$ cat src/rtl/queue_pkg.sv
// Shared types and constants for the queue read-side controller.
package queue_pkg;

  typedef enum logic [1:0] {
    StIdle,
    StRun,
    StDrain
  } state_e;

  localparam int unsigned DATA_W_DEFAULT = 8;

  localparam logic RW_READ  = 1'b0;
  localparam logic RW_WRITE = 1'b1;

endpackage

$ cat src/rtl/queue_reader_if.sv
// Queue read port plus valid/ready output stream, as seen by the reader (master).
interface queue_reader_if
  import queue_pkg::*;
#(
  parameter int unsigned DATA_W = DATA_W_DEFAULT
) ();

  logic              q_en_o;
  logic              q_rw_o;
  logic [DATA_W-1:0] q_data_i;
  logic              q_empty_i;
  logic              m_valid_o;
  logic              m_ready_i;
  logic [DATA_W-1:0] m_data_o;

  modport master (
    output q_en_o,
    output q_rw_o,
    input  q_data_i,
    input  q_empty_i,
    output m_valid_o,
    input  m_ready_i,
    output m_data_o
  );

  modport slave (
    input  q_en_o,
    input  q_rw_o,
    output q_data_i,
    output q_empty_i,
    input  m_valid_o,
    output m_ready_i,
    input  m_data_o
  );

endinterface

$ cat src/rtl/queue_reader_out_buf2.sv
// Two-entry in-order FIFO; entry 0 is always the head so head data is a plain register.
module out_buf2
  import queue_pkg::*;
#(
  parameter int unsigned DATA_W = DATA_W_DEFAULT
) (
  input  logic              clk,
  input  logic              rst,
  input  logic              push,
  input  logic              pop,
  input  logic [DATA_W-1:0] wdata,
  output logic [1:0]        count,
  output logic [DATA_W-1:0] head
);

  logic [DATA_W-1:0] e0_q, e1_q;
  logic [1:0]        cnt_q;
  logic              do_push, do_pop;

  assign do_pop  = pop & (cnt_q != 2'd0);
  assign do_push = push & ((cnt_q != 2'd2) | do_pop);

  always_ff @(posedge clk) begin
    if (rst) begin
      e0_q  <= '0;
      e1_q  <= '0;
      cnt_q <= 2'd0;
    end else begin
      unique case ({do_push, do_pop})
        2'b10: begin
          if (cnt_q == 2'd0) e0_q <= wdata;
          else               e1_q <= wdata;
          cnt_q <= cnt_q + 2'd1;
        end
        2'b01: begin
          e0_q  <= e1_q;
          cnt_q <= cnt_q - 2'd1;
        end
        2'b11: begin
          // Count unchanged; new word lands behind whatever remains.
          if (cnt_q == 2'd1) begin
            e0_q <= wdata;
          end else begin
            e0_q <= e1_q;
            e1_q <= wdata;
          end
        end
        default: ;
      endcase
    end
  end

  assign count = cnt_q;
  assign head  = e0_q;

endmodule

$ cat src/rtl/queue_reader.sv
// Drains the single-port queue into a 2-entry buffer and streams it out with backpressure.
module queue_reader
  import queue_pkg::*;
#(
  parameter int unsigned DATA_W = DATA_W_DEFAULT,
  parameter int unsigned CNT_W  = 16
) (
  input  logic             Clk_i,
  input  logic             Rst_i,
  input  logic             start_i,
  input  logic             stop_i,
  queue_reader_if.master   bus,
  output logic             busy_o,
  output logic [CNT_W-1:0] words_o
);

  state_e            state_q;
  logic              busy_q;
  logic [CNT_W-1:0]  words_q;
  logic [1:0]        count;
  logic [DATA_W-1:0] head;
  logic              push, pop, m_valid;

  // Reset gating keeps a stale RUN state from strobing the queue in the reset cycle.
  assign push    = (state_q == StRun) & ~bus.q_empty_i & (count < 2'd2) & ~Rst_i;
  assign m_valid = (count != 2'd0);
  assign pop     = m_valid & bus.m_ready_i;

  out_buf2 #(
    .DATA_W (DATA_W)
  ) u_buf (
    .clk   (Clk_i),
    .rst   (Rst_i),
    .push  (push),
    .pop   (pop),
    .wdata (bus.q_data_i),
    .count (count),
    .head  (head)
  );

  always_ff @(posedge Clk_i) begin
    if (Rst_i) begin
      state_q <= StIdle;
      busy_q  <= 1'b0;
      words_q <= '0;
    end else begin
      if (pop) words_q <= words_q + CNT_W'(1);
      unique case (state_q)
        StIdle: begin
          if (start_i & ~stop_i) begin
            state_q <= StRun;
            busy_q  <= 1'b1;
          end
        end
        StRun: begin
          if (stop_i) state_q <= StDrain;
        end
        StDrain: begin
          if ((count == 2'd0) || ((count == 2'd1) && pop)) begin
            state_q <= StIdle;
            busy_q  <= 1'b0;
          end
        end
        default: begin
          state_q <= StIdle;
          busy_q  <= 1'b0;
        end
      endcase
    end
  end

  assign bus.q_en_o    = push;
  assign bus.q_rw_o    = RW_READ;
  assign bus.m_valid_o = m_valid;
  assign bus.m_data_o  = head;
  assign busy_o        = busy_q;
  assign words_o       = words_q;

endmodule
$ cat src/flat_wrapper.sv
// flat-port wrapper written by rule: the top's interface ports become plain ports
module queue_reader_flat import queue_pkg::*;
#(
  parameter int unsigned DATA_W = DATA_W_DEFAULT,
  parameter int unsigned CNT_W  = 16
)
  (Clk_i, Rst_i, start_i, stop_i, busy_o, words_o, bus_q_en_o, bus_q_rw_o, bus_q_data_i, bus_q_empty_i, bus_m_valid_o, bus_m_ready_i, bus_m_data_o);
  queue_reader_if #(.DATA_W(DATA_W)) bus_i ();
  input  logic Clk_i;
  input  logic Rst_i;
  input  logic start_i;
  input  logic stop_i;
  output logic busy_o;
  output logic [CNT_W-1:0] words_o;
  output wire logic [$bits(bus_i.q_en_o)-1:0] bus_q_en_o;
  output wire logic [$bits(bus_i.q_rw_o)-1:0] bus_q_rw_o;
  input wire logic [$bits(bus_i.q_data_i)-1:0] bus_q_data_i;
  input wire logic [$bits(bus_i.q_empty_i)-1:0] bus_q_empty_i;
  output wire logic [$bits(bus_i.m_valid_o)-1:0] bus_m_valid_o;
  input wire logic [$bits(bus_i.m_ready_i)-1:0] bus_m_ready_i;
  output wire logic [$bits(bus_i.m_data_o)-1:0] bus_m_data_o;
  assign bus_q_en_o = bus_i.q_en_o;
  assign bus_q_rw_o = bus_i.q_rw_o;
  assign bus_i.q_data_i = bus_q_data_i;
  assign bus_i.q_empty_i = bus_q_empty_i;
  assign bus_m_valid_o = bus_i.m_valid_o;
  assign bus_i.m_ready_i = bus_m_ready_i;
  assign bus_m_data_o = bus_i.m_data_o;
  queue_reader #(.DATA_W(DATA_W), .CNT_W(CNT_W)) u_core (.Clk_i(Clk_i), .Rst_i(Rst_i), .start_i(start_i), .stop_i(stop_i), .bus(bus_i), .busy_o(busy_o), .words_o(words_o));
endmodule
$ cat config.mk
export PLATFORM = ihp-sg13g2
export DESIGN_NAME = queue_reader_flat
export DESIGN_NICKNAME = d
export VERILOG_FILES = /design/src/rtl/queue_pkg.sv /design/src/rtl/queue_reader_if.sv /design/src/rtl/queue_reader_out_buf2.sv /design/src/rtl/queue_reader.sv /design/src/flat_wrapper.sv
export SDC_FILE = /design/constraint.sdc
export NUM_CORES = 1
export LEC_CHECK = 0
export BUFFER_PORTS_ARGS = -buffer_cell sg13g2_buf_2
export CORE_UTILIZATION = 55
export DETAILED_ROUTE_END_ITERATION = 10
export PLACE_DENSITY = 0.84
export SYNTH_ARGS = -nofsm -noshare
export SYNTH_HDL_FRONTEND = slang
export SYNTH_HIERARCHICAL = 1
export SYNTH_SLANG_ARGS = --single-unit
$ cat constraint.sdc
create_clock -name Clk_i -period 1.4 [get_ports Clk_i]
set_input_delay 0.07 -clock Clk_i [delete_from_list [all_inputs] [get_ports Clk_i]]
set_output_delay 0.07 -clock Clk_i [all_outputs]
set_load 0.05 [all_outputs]
$ cat ihp-sg13g2_excerpts/config.mk
# Excerpt of ihp-sg13g2/config.mk
# A value set with ?= is a default, which the design's own settings replace.
export DONT_USE_CELLS += \
sg13g2_lgcp_1 \
sg13g2_sighold \
sg13g2_slgcp_1 \
sg13g2_dfrbp_2
export IO_PLACER_V ?= Metal2
export IO_PLACER_H ?= Metal3
export CORE_MARGIN ?= 17.5
export PLACE_DENSITY ?= 0.65
export MIN_ROUTING_LAYER    ?= Metal2
export MAX_ROUTING_LAYER    ?= Metal5
$ cat ihp-sg13g2_excerpts/tech.lef
# Excerpt of ihp-sg13g2/lef/sg13g2_tech.lef
LAYER Metal1
  TYPE ROUTING ;
  DIRECTION HORIZONTAL ;
  PITCH 0.42 ;
  WIDTH 0.16 ;
END Metal1
LAYER Metal2
  TYPE ROUTING ;
  DIRECTION VERTICAL ;
  PITCH 0.48 ;
  WIDTH 0.20 ;
END Metal2
LAYER Metal3
  TYPE ROUTING ;
  DIRECTION HORIZONTAL ;
  PITCH 0.42 ;
  WIDTH 0.20 ;
END Metal3
LAYER Metal4
  TYPE ROUTING ;
  DIRECTION VERTICAL ;
  PITCH 0.48 ;
  WIDTH 0.20 ;
END Metal4
LAYER Metal5
  TYPE ROUTING ;
  DIRECTION HORIZONTAL ;
  PITCH 0.42 ;
  WIDTH 0.20 ;
END Metal5
# Excerpt of ihp-sg13g2/lef/sg13g2_stdcell.lef
SITE CoreSite
  CLASS CORE ;
  SIZE 0.48 BY 3.78 ;
END CoreSite
$ cat ihp-sg13g2_excerpts/setRC.tcl
# Excerpt of ihp-sg13g2/setRC.tcl
# Resistance in kohm and capacitance in pF, per um of wire. Final timing uses extracted values instead.
set_layer_rc -layer Metal2 -resistance 2.53519E-03 -capacitance 1.69121E-04
set_layer_rc -layer Metal3 -resistance 1.54329E-03 -capacitance 1.82832E-04
set_layer_rc -layer Metal4 -resistance 6.31424E-04 -capacitance 1.66454E-04
set_layer_rc -layer Metal5 -resistance 6.84051E-04 -capacitance 8.57431E-05
set_wire_rc -signal -resistance 2.07259E-03 -capacitance 1.73072E-04
set_wire_rc -clock -resistance 2.48603E-03 -capacitance 1.44812E-04
$ cat ihp-sg13g2_excerpts/cells.lib
/* Parts of the Liberty data used for synthesis and timing (excerpt, values as in the source). It
   holds, for a selection of cell families, the type with the most instances after synthesis of run
   1. Some cells of the worst setup path after layout of run 1 are included. Delay tables are given
   for some arcs of that path. The other tables are samples, cut to their first index points.
   Everything else is left out. */
/* ihp-sg13g2/lib/sg13g2_stdcell_typ_1p20V_25C.lib */
library (sg13g2_stdcell_typ_1p20V_25C) {
  delay_model : table_lookup;
  capacitive_load_unit (1,pf);
  leakage_power_unit : "1pW";
  time_unit : "1ns";
  voltage_unit : "1V";
  nom_temperature : 25;
  nom_voltage : 1.2;
  operating_conditions (sg13g2_stdcell_typ_1p20V_25C) {
    process : 1;
    temperature : 25;
    voltage : 1.2;
  }
  lu_table_template (TIMING_DELAY_7x7ds1) {
    variable_1 : input_net_transition;
    variable_2 : total_output_net_capacitance;
  }
  power_lut_template (passive_POWER_7x1ds1) {
    variable_1 : input_transition_time;
  }
  cell (sg13g2_a21o_1) {
    area : 12.7008;
    cell_leakage_power : 158.296;
    pin (X) {
      direction : "output";
      function : "((A1*A2)+B1)";
      max_capacitance : 0.3;
    }
    pin (A1) {
      direction : "input";
      capacitance : 0.00271758;
    }
    pin (A2) {
      direction : "input";
      capacitance : 0.00280734;
    }
    pin (B1) {
      direction : "input";
      capacitance : 0.00263163;
    }
  }
  cell (sg13g2_and2_2) {
    area : 10.8864;
    pin (X) {
      direction : "output";
      function : "(A*B)";
      max_capacitance : 0.6;
      timing () {
        related_pin : "A";
        timing_sense : positive_unate;
        timing_type : combinational;
        cell_rise (TIMING_DELAY_7x7ds1) {
          index_1 ("0.0186, 0.0966, 0.174, 0.3294, 0.6408, 1.263, 2.5074");
          index_2 ("0.001, 0.0468, 0.078, 0.1296, 0.216, 0.36, 0.6");
          values ( \
            "0.0820807, 0.159907, 0.203916, 0.275894, 0.395791, 0.595289, 0.927413", \
            "0.118442, 0.19711, 0.241118, 0.313148, 0.432952, 0.632504, 0.964502", \
            "0.144467, 0.225039, 0.269157, 0.341088, 0.460988, 0.660486, 0.993144", \
            "0.182449, 0.26686, 0.310517, 0.38244, 0.502466, 0.701372, 1.03367", \
            "0.23521, 0.328383, 0.37218, 0.443671, 0.562209, 0.760825, 1.09278", \
            "0.306442, 0.415833, 0.461847, 0.532135, 0.650169, 0.848118, 1.17892", \
            "0.401213, 0.535841, 0.585831, 0.658504, 0.77806, 0.974555, 1.30447" \
          );
        }
      }
    }
    pin (A) {
      direction : "input";
      capacitance : 0.00253864;
    }
    pin (B) {
      direction : "input";
      capacitance : 0.00255322;
    }
  }
  cell (sg13g2_buf_1) {
    area : 7.2576;
    pin (X) {
      direction : "output";
      function : "A";
      max_capacitance : 0.3;
      timing () {
        related_pin : "A";
        timing_sense : positive_unate;
        timing_type : combinational;
        cell_rise (TIMING_DELAY_7x7ds1) {
          index_1 ("0.0186, 0.0966, 0.174, 0.3294, 0.6408, 1.263, 2.5074");
          index_2 ("0.001, 0.0234, 0.039, 0.0648, 0.108, 0.18, 0.3");
          values ( \
            "0.0497009, 0.115315, 0.158891, 0.230819, 0.350969, 0.551218, 0.884669", \
            "0.0829743, 0.149228, 0.192875, 0.26469, 0.385024, 0.585176, 0.91895", \
            "0.103788, 0.170779, 0.214343, 0.286279, 0.406452, 0.606907, 0.940268", \
            "0.132908, 0.202704, 0.246186, 0.317797, 0.437829, 0.63809, 0.971759", \
            "0.172056, 0.249008, 0.292117, 0.363637, 0.483223, 0.683356, 1.01661", \
            "0.224761, 0.315172, 0.358203, 0.429152, 0.5489, 0.747993, 1.08054", \
            "0.295565, 0.406667, 0.45348, 0.525325, 0.64542, 0.845755, 1.1786" \
          );
        }
      }
    }
    pin (A) {
      direction : "input";
      capacitance : 0.00226339;
    }
  }
  cell (sg13g2_dfrbpq_1) {
    area : 48.9888;
    cell_leakage_power : 510.516;
    pin (Q) {
      direction : "output";
      function : "IQ";
      max_capacitance : 0.3;
    }
    pin (CLK) {
      direction : "input";
      capacitance : 0.00276968;
      internal_power () {
        rise_power (passive_POWER_7x1ds1) {
          index_1 ("0.0186, 0.0966, 0.174");
          values ( \
            "0.0110468, 0.0106605, 0.0106869" \
          );
        }
      }
    }
    pin (D) {
      direction : "input";
      capacitance : 0.00141962;
    }
    pin (RESET_B) {
      direction : "input";
      capacitance : 0.00508666;
    }
    ff (IQ,IQN) {
      clear : "RESET_B'";
      clocked_on : "CLK";
      next_state : "D";
    }
  }
  cell (sg13g2_inv_1) {
    area : 5.4432;
    cell_leakage_power : 63.0032;
    pin (Y) {
      direction : "output";
      function : "!(A)";
      max_capacitance : 0.3;
    }
    pin (A) {
      direction : "input";
      capacitance : 0.00286745;
    }
  }
  cell (sg13g2_nor2_1) {
    area : 7.2576;
    cell_leakage_power : 82.9235;
    pin (Y) {
      direction : "output";
      function : "!(A+B)";
      max_capacitance : 0.3;
    }
    pin (A) {
      direction : "input";
      capacitance : 0.00304068;
    }
    pin (B) {
      direction : "input";
      capacitance : 0.00291906;
    }
  }
}
# Cells and area after synthesis of run 1, for the excerpt's cell types

Cells by type:

| cell type        | number | total area (µm²) |
|---|---|---|
| dfrbpq_1         | 37     | 1,812.6 |
| nor2_1           | 25     | 181.4 |
| a21o_1           | 15     | 190.5 |
| inv_1            | 15     | 81.6 |
| buf_1            | 9      | 65.3 |
| other types (29) | 136    | 1,593.0 |
| all cells        | 237    | 3,924.5 |

# Slew, load and delay along the final worst setup path of run 1

Loads are pin plus wire capacitance. Wire resistance can move a delay away from a plain table lookup.

Path kind: flip-flop to output port
Launch clock arrival: 0.2207 ns

Arcs:

| cell type | timing arc | edges        | wire delay to the input (ns) | slew at the input (ns) | fanout | load capacitance (pF) | arc delay (ns) |
|---|---|---|---|---|---|---|---|
| dfrbpq_1  | CLK to Q   | rise to fall | 0.0000                       | 0.0393                 | 6      | 0.0251                | 0.2225 |
| nor4_1    | A to Y     | fall to rise | 0.0002                       | 0.0827                 | 1      | 0.0033                | 0.1637 |
| and2_2    | A to X     | rise to rise | 0.0000                       | 0.1202                 | 7      | 0.0304                | 0.1770 |
| buf_2     | A to X     | rise to rise | 0.0004                       | 0.0788                 | 8      | 0.0351                | 0.1376 |
| buf_1     | A to X     | rise to rise | 0.0004                       | 0.0812                 | 4      | 0.0155                | 0.1192 |
| buf_4     | A to X     | rise to rise | 0.0001                       | 0.0719                 | 1      | 0.0542                | 0.1426 |

Arrival: 1.1854 ns
Required time: 1.3300 ns
Path slack: 0.1446 ns

==> reports/metrics.cfg, run 1 <==
[global_route]
grt_pass1_vias=1797
antenna_found_initial=0
grt_pass1_wl_um=10800
grtUsageTotal=0.0684
grt_max_degree=9
grt.overflow.total=0

[layout]
design_area_um2=4700
drive_above_1_share=0.195
n_antenna_cell=0
fillerInstances=319
nets=347
area_growth_pct=19.6

[power]
p_sw_frac=0.161
clkPwrFrac=0.231
intPower_mw=1.74
combPwrFrac=0.068
p_switching_mw=0.334
power_density_nw_per_um2=442
worst_ir_drop_vdd_mv=4.39
p_leak_nw=147
seqPwrFrac=0.701

[routing]
metal4_length_um=188
drc=0
wirelength_um=6780
firstDrtPassIters=4
wl_metal3_um=2840
metal2_length_um=3750
initialDrtViolationCount=120
viasPerCell=5.38
ant_nets=0
wl_per_cell_um=20.3
num_vias=1797

[yosys]
yosysMostFrequentCell=dfrbpq_1
ys_top_cells_by_count=dfrbpq_1 (37), nor2_1 (25), a21o_1 (15), inv_1 (15), nor2b_1 (13)
yosysSeqAreaShare=0.462
ys_types=34
yosys-top-cells-area=dfrbpq_1 (46%), a21o_1 (4.9%), mux2_1 (4.6%)
synth_cells=237
synth-seq-cells=37
synth_top_cell_by_area=dfrbpq_1
yosysTopAreaCellShare=0.462
syn_avg_cell_area_um2=16.6
synth_flop_cell=dfrbpq_1
synth_warnings=5
syn_area_um2=3920

[sta]
drv_slew=0
setup_viol=0
tightest_slew_ps=298
relSlewSlack=0.881
setup_ws_ps=145
finalCriticalPeriod_ps=1260
timing.fmax_mhz=797
rsz0062_at_grt=no
drv_fanout=0
finClkSkew_ps=3.03
tns_ps=0
hold_violations=0
fin_crit_sh=0.897

[floorplanning]
ios=42
taps=0
fp.coreArea_um2=6670
num_rows=21
initial_core_util=0.589
die_y_um=119
die_x_um=119
die_area_um2=14300

[setup_path]
path_class=reg2out
cp-end-kind=primary output
cp-start-kind=flop
crit_fanout=8
cp_data_required_time_ps=1330
cp.arrival_ps=1190

[worst_hold_path]
hp-class=in2reg

[flow_run]
maxCapViolCount=0

[placed_design]
place_area_um2=4480
hpwl_um=5290
place_ws_ps=45.6
gp_congestion=0.477
port_buffers=40

[cts]
clk_latency_ps=220
cts_buffers=9
cts_tree=done
htreeDepth=3
cts_root_buffer=buf_4
clock_sinks=37
clock_path_buffers=2
clk_pin_slew_ps=40

[run_status]
outcome=completed

-- sequential cells by signal, summed over array words and instances (netlist names) --
register and cells:
u_core/u_buf/count 2, u_core/words_o 16, u_core/u_buf/head 8, u_core/u_buf/e1_q 8, u_core/state_q 2, u_core/busy_o 1
-- critical path, cell delays in order (launching register included) --
cell      delay, ps
dfrbpq_1        220
nor4_1          160
and2_2          180
buf_2           140
buf_1           120
buf_4           140
-- through the flow --
| step | hold slack [ps] | total power [mW] | util | instances |
|---|---|---|---|---|
| after global routing | 11.8 | 2.14 | 0.704 | 334 |
| after global placement | 209 | 1.61 | 0.672 | 316 |
| after CTS | 19.9 | 2.09 | 0.697 | 329 |
| after floorplan | 130 | 1.57 | - | 272 |
| after detailed placement | 211 | 1.61 | 0.672 | 316 |
| final | 23.5 | 2.08 | 0.704 | 334 |
-- timing repair --
| action | 4_1_cts | 5_1_grt |
|---|---|---|
| pin swaps | 0 | 3 |
| endpoints found under the setup margin | 1 | 14 |
| hold buffers | 1 | 0 |
| gates resized for setup | 1 | 4 |
| setup buffers | 0 | 5 |
| endpoints found under the hold margin | 1 | 0 |
-- layout make-up --
| type | count | area [µm²] | share of cell area |
|---|---|---|---|
| timing repair buffer | 67 | 581 | 0.124 |
| tie | 38 | 276 | 0.0587 |
| inverter | 16 | 90.7 | 0.0193 |
| sequential | 37 | 1810 | 0.386 |
| clock buffer | 9 | 131 | 0.0278 |
| clock inverter | 3 | 16.3 | 0.00348 |
| multi-input combinational | 164 | 1790 | 0.381 |
-- power groups by stage --
stage	sequential (mW)	clock (mW)	combinational, mW
after floorplan	1.49	0	0.0781
after global placement	1.47	0	0.134
after detailed placement	1.47	0	0.137
after CTS	1.46	0.494	0.140
after global routing	1.46	0.532	0.157
final	1.46	0.480	0.142
-- final timing paths --
path                        start                   end  cells past startpoint  slack (ps)
max reg2reg     u_core/state_q[1]  u_core/u_buf/head[2]                      5         150
max             u_core/state_q[1]            bus_q_en_o                      5         140
min reg2reg  u_core/u_buf/e1_q[4]  u_core/u_buf/head[4]                      2         300
min               bus_q_data_i[1]  u_core/u_buf/e1_q[1]                      3          20
-- cell families after synthesis --
group                  synth area share
AND/OR/NAND/NOR                   0.243
AO/OA/AOI/OAI                     0.131
flip-flops                        0.462
buffers and inverters            0.0777
multiplexers                     0.0513
XOR/XNOR                         0.0296
other                           0.00555
-- cell usage in the layout, fill, tap and decap left out, types with 2 or more instances in the layout --
cell,instances
nand2b_1,12
nor2_1,25
nor3_1,4
or3_1,6
a21oi_1,10
mux2_1,10
a21oi_2,4
buf_2,43
nor2b_1,13
inv_1,17
and4_1,3
nand3_1,10
xor2_1,2
tiehi,37
a221oi_1,7
and2_1,2
or2_1,3
o21ai_1,8
nand4_1,5
nand3b_1,2
buf_1,22
a21o_1,15
inv_2,2
buf_4,10
dfrbpq_1,36
nand2_1,3
xnor2_1,6
nor4_1,9
-- per-layer routing --
| metal | vias to the layer above | track usage | share of wire |
|---|---|---|---|
| Metal2 | 773 | 0.180 | 0.55 |
| Metal4 | 0 | 0 | 0.028 |
| Metal3 | 26 | 0.103 | 0.42 |
| Metal1 | 998 | - | - |
| Metal5 | - | 0 | 0 |
Power figures use the tool's default switching activity.
==> inputs of run 2 (changes only) <==
CORE_ASPECT_RATIO = 0.7   (was not set)
CORE_MARGIN = 20   (was not set)
==> run 2 against run 1 <==
Maximum frequency increased by 0.27%; critical path depth unchanged; via count about the same; final cell count decreased by 1.2%.
==> reports/metrics.cfg, run 2 (synthesis gave the netlist of run 1 again) <==
[cts]
cts_tree=done
cts_root_buffer=buf_4
clk_pin_slew_ps=40
htreeDepth=3
postCtsSetupBuffers=0
cts_buffers=9
clk_latency_ps=230
clock_sinks=37
clock_path_buffers=2

[layout]
n_antenna_cell=0
area_growth_pct=18.7
largest_reg_flops=16
layout_common_cells=buf_2 (41), dfrbpq_1 (37), tiehi (37), nor2_1 (25), buf_1 (21)
drive_above_1_share=0.185
utilization=0.719
final_common_cell=buf_2
nets=343

[run_status]
outcome=completed

[routing]
viasPerCell=5.45
wl_per_cell_um=21.2
metal2_length_um=3410
metal4_length_um=230
firstDrtPassIters=4
initialDrtViolationCount=86
wl_metal3_um=3350
num_vias=1798
drc=0
wirelength_um=6990
ant_nets=0

[global_route]
antenna_found_initial=0
grt_pass1_wl_um=11500
grtUsageTotal=0.0656
grt_max_degree=9
grt_pass1_vias=1904
grt.overflow.total=0

[power]
p_leak_nw=130
power_density_nw_per_um2=445
design_power_total_mw=2.07
worst_ir_drop_vdd_mv=4.25

[sta]
finalCriticalPeriod_ps=1250
fin_crit_sh=0.894
hold_violations=0
drv_slew=0
drv_fanout=0
tns_ps=0
finClkSkew_ps=6.62
rsz0062_at_grt=no
relSlewSlack=0.914
tightest_slew_ps=216
timing.fmax_mhz=799
setup_viol=0

[floorplanning]
die_y_um=111
ios=42
fp.coreArea_um2=6480
initial_core_util=0.606
taps=0
die_x_um=141
die_area_um2=15600
num_rows=17

[setup_path]
path_class=reg2reg
cp.arrival_ps=1360
cp-start-kind=flop
crit_fanout=8
cp-end-kind=flop
cp_data_required_time_ps=1510

[placed_design]
hpwl_um=5470
gp_congestion=0.502
port_buffers=40

[flow_run]
maxCapViolCount=0

[worst_hold_path]
hp-class=in2reg

-- run 2: cell types whose count changed in the layout (fill, tap and decap cells not counted) --
| cell | change |
|---|---|
| a21oi_2 | +1 |
| buf_1 | -1 |
| dfrbpq_1 | +1 |
| buf_2 | -2 |
| a21oi_1 | -1 |
| inv_2 | -1 |
| dfrbpq_2 | -1 |
| buf_4 | -1 |
| inv_1 | +1 |
-- run 2: final cells by class --
cell class,count,area (µm²)
clock buffers,9,131
clock inverters,3,16.3
fillers,333,1820
inverters,16,88.9
multi-input cells,164,1790
flip-flops and latches,37,1810
tie cells,38,276
repair buffers,63,541
-- run 2: metal layers --
metal   vias up  track usage  part of all wire
Metal1      995            -                 -
Metal2      765        0.148              0.49
Metal4        0      0.00359             0.033
Metal3       38        0.115              0.48
Metal5        -            0                 0
-- run 2: timing repair --
item	4_1_cts	5_1_grt
gates resized for setup	0	2
setup endpoints to repair	0	3
hold endpoints to repair	1	0
hold buffers	1	0
-- run 2: worst max-delay path, cell delays in order (launching register included) --
cell	delay [ps]
dfrbpq_1	230
nand4_1	190
nor4_2	190
buf_2	180
nand4_1	170
mux2_1	160
-- run 2: power by group --
group	switching [mW]	internal, mW
sequential	0.00755	1.45
clock	0.235	0.241
combinational	0.0886	0.0521
total	0.331	1.74
-- run 2: worst paths after layout --
kind,slack (ps),endpoint,depth (start not counted),startpoint
worst max-delay path,150,u_core/words_o[12],5,u_core/words_o[1]
worst min-delay path,20,u_core/u_buf/e1_q[1],3,bus_q_data_i[1]
worst max register to register,150,u_core/words_o[12],5,u_core/words_o[1]
worst min register to register,310,u_core/u_buf/head[0],2,u_core/u_buf/e1_q[0]
-- run 2: metrics by stage --
stage | hold WS [ps] | area (µm²) | setup slack [ps] | std cells
2_1_floorplan | 130 | 4180 | 68.2 | 272
3_3_place_gp | 214 | 4490 | 199 | 317
3_5_place_dp | 219 | 4490 | 132 | 317
4_1_cts | 16.9 | 4650 | 120 | 330
5_1_grt | 7.23 | 4660 | 5.71 | 330
6_report | 23.9 | 4660 | 148 | 330
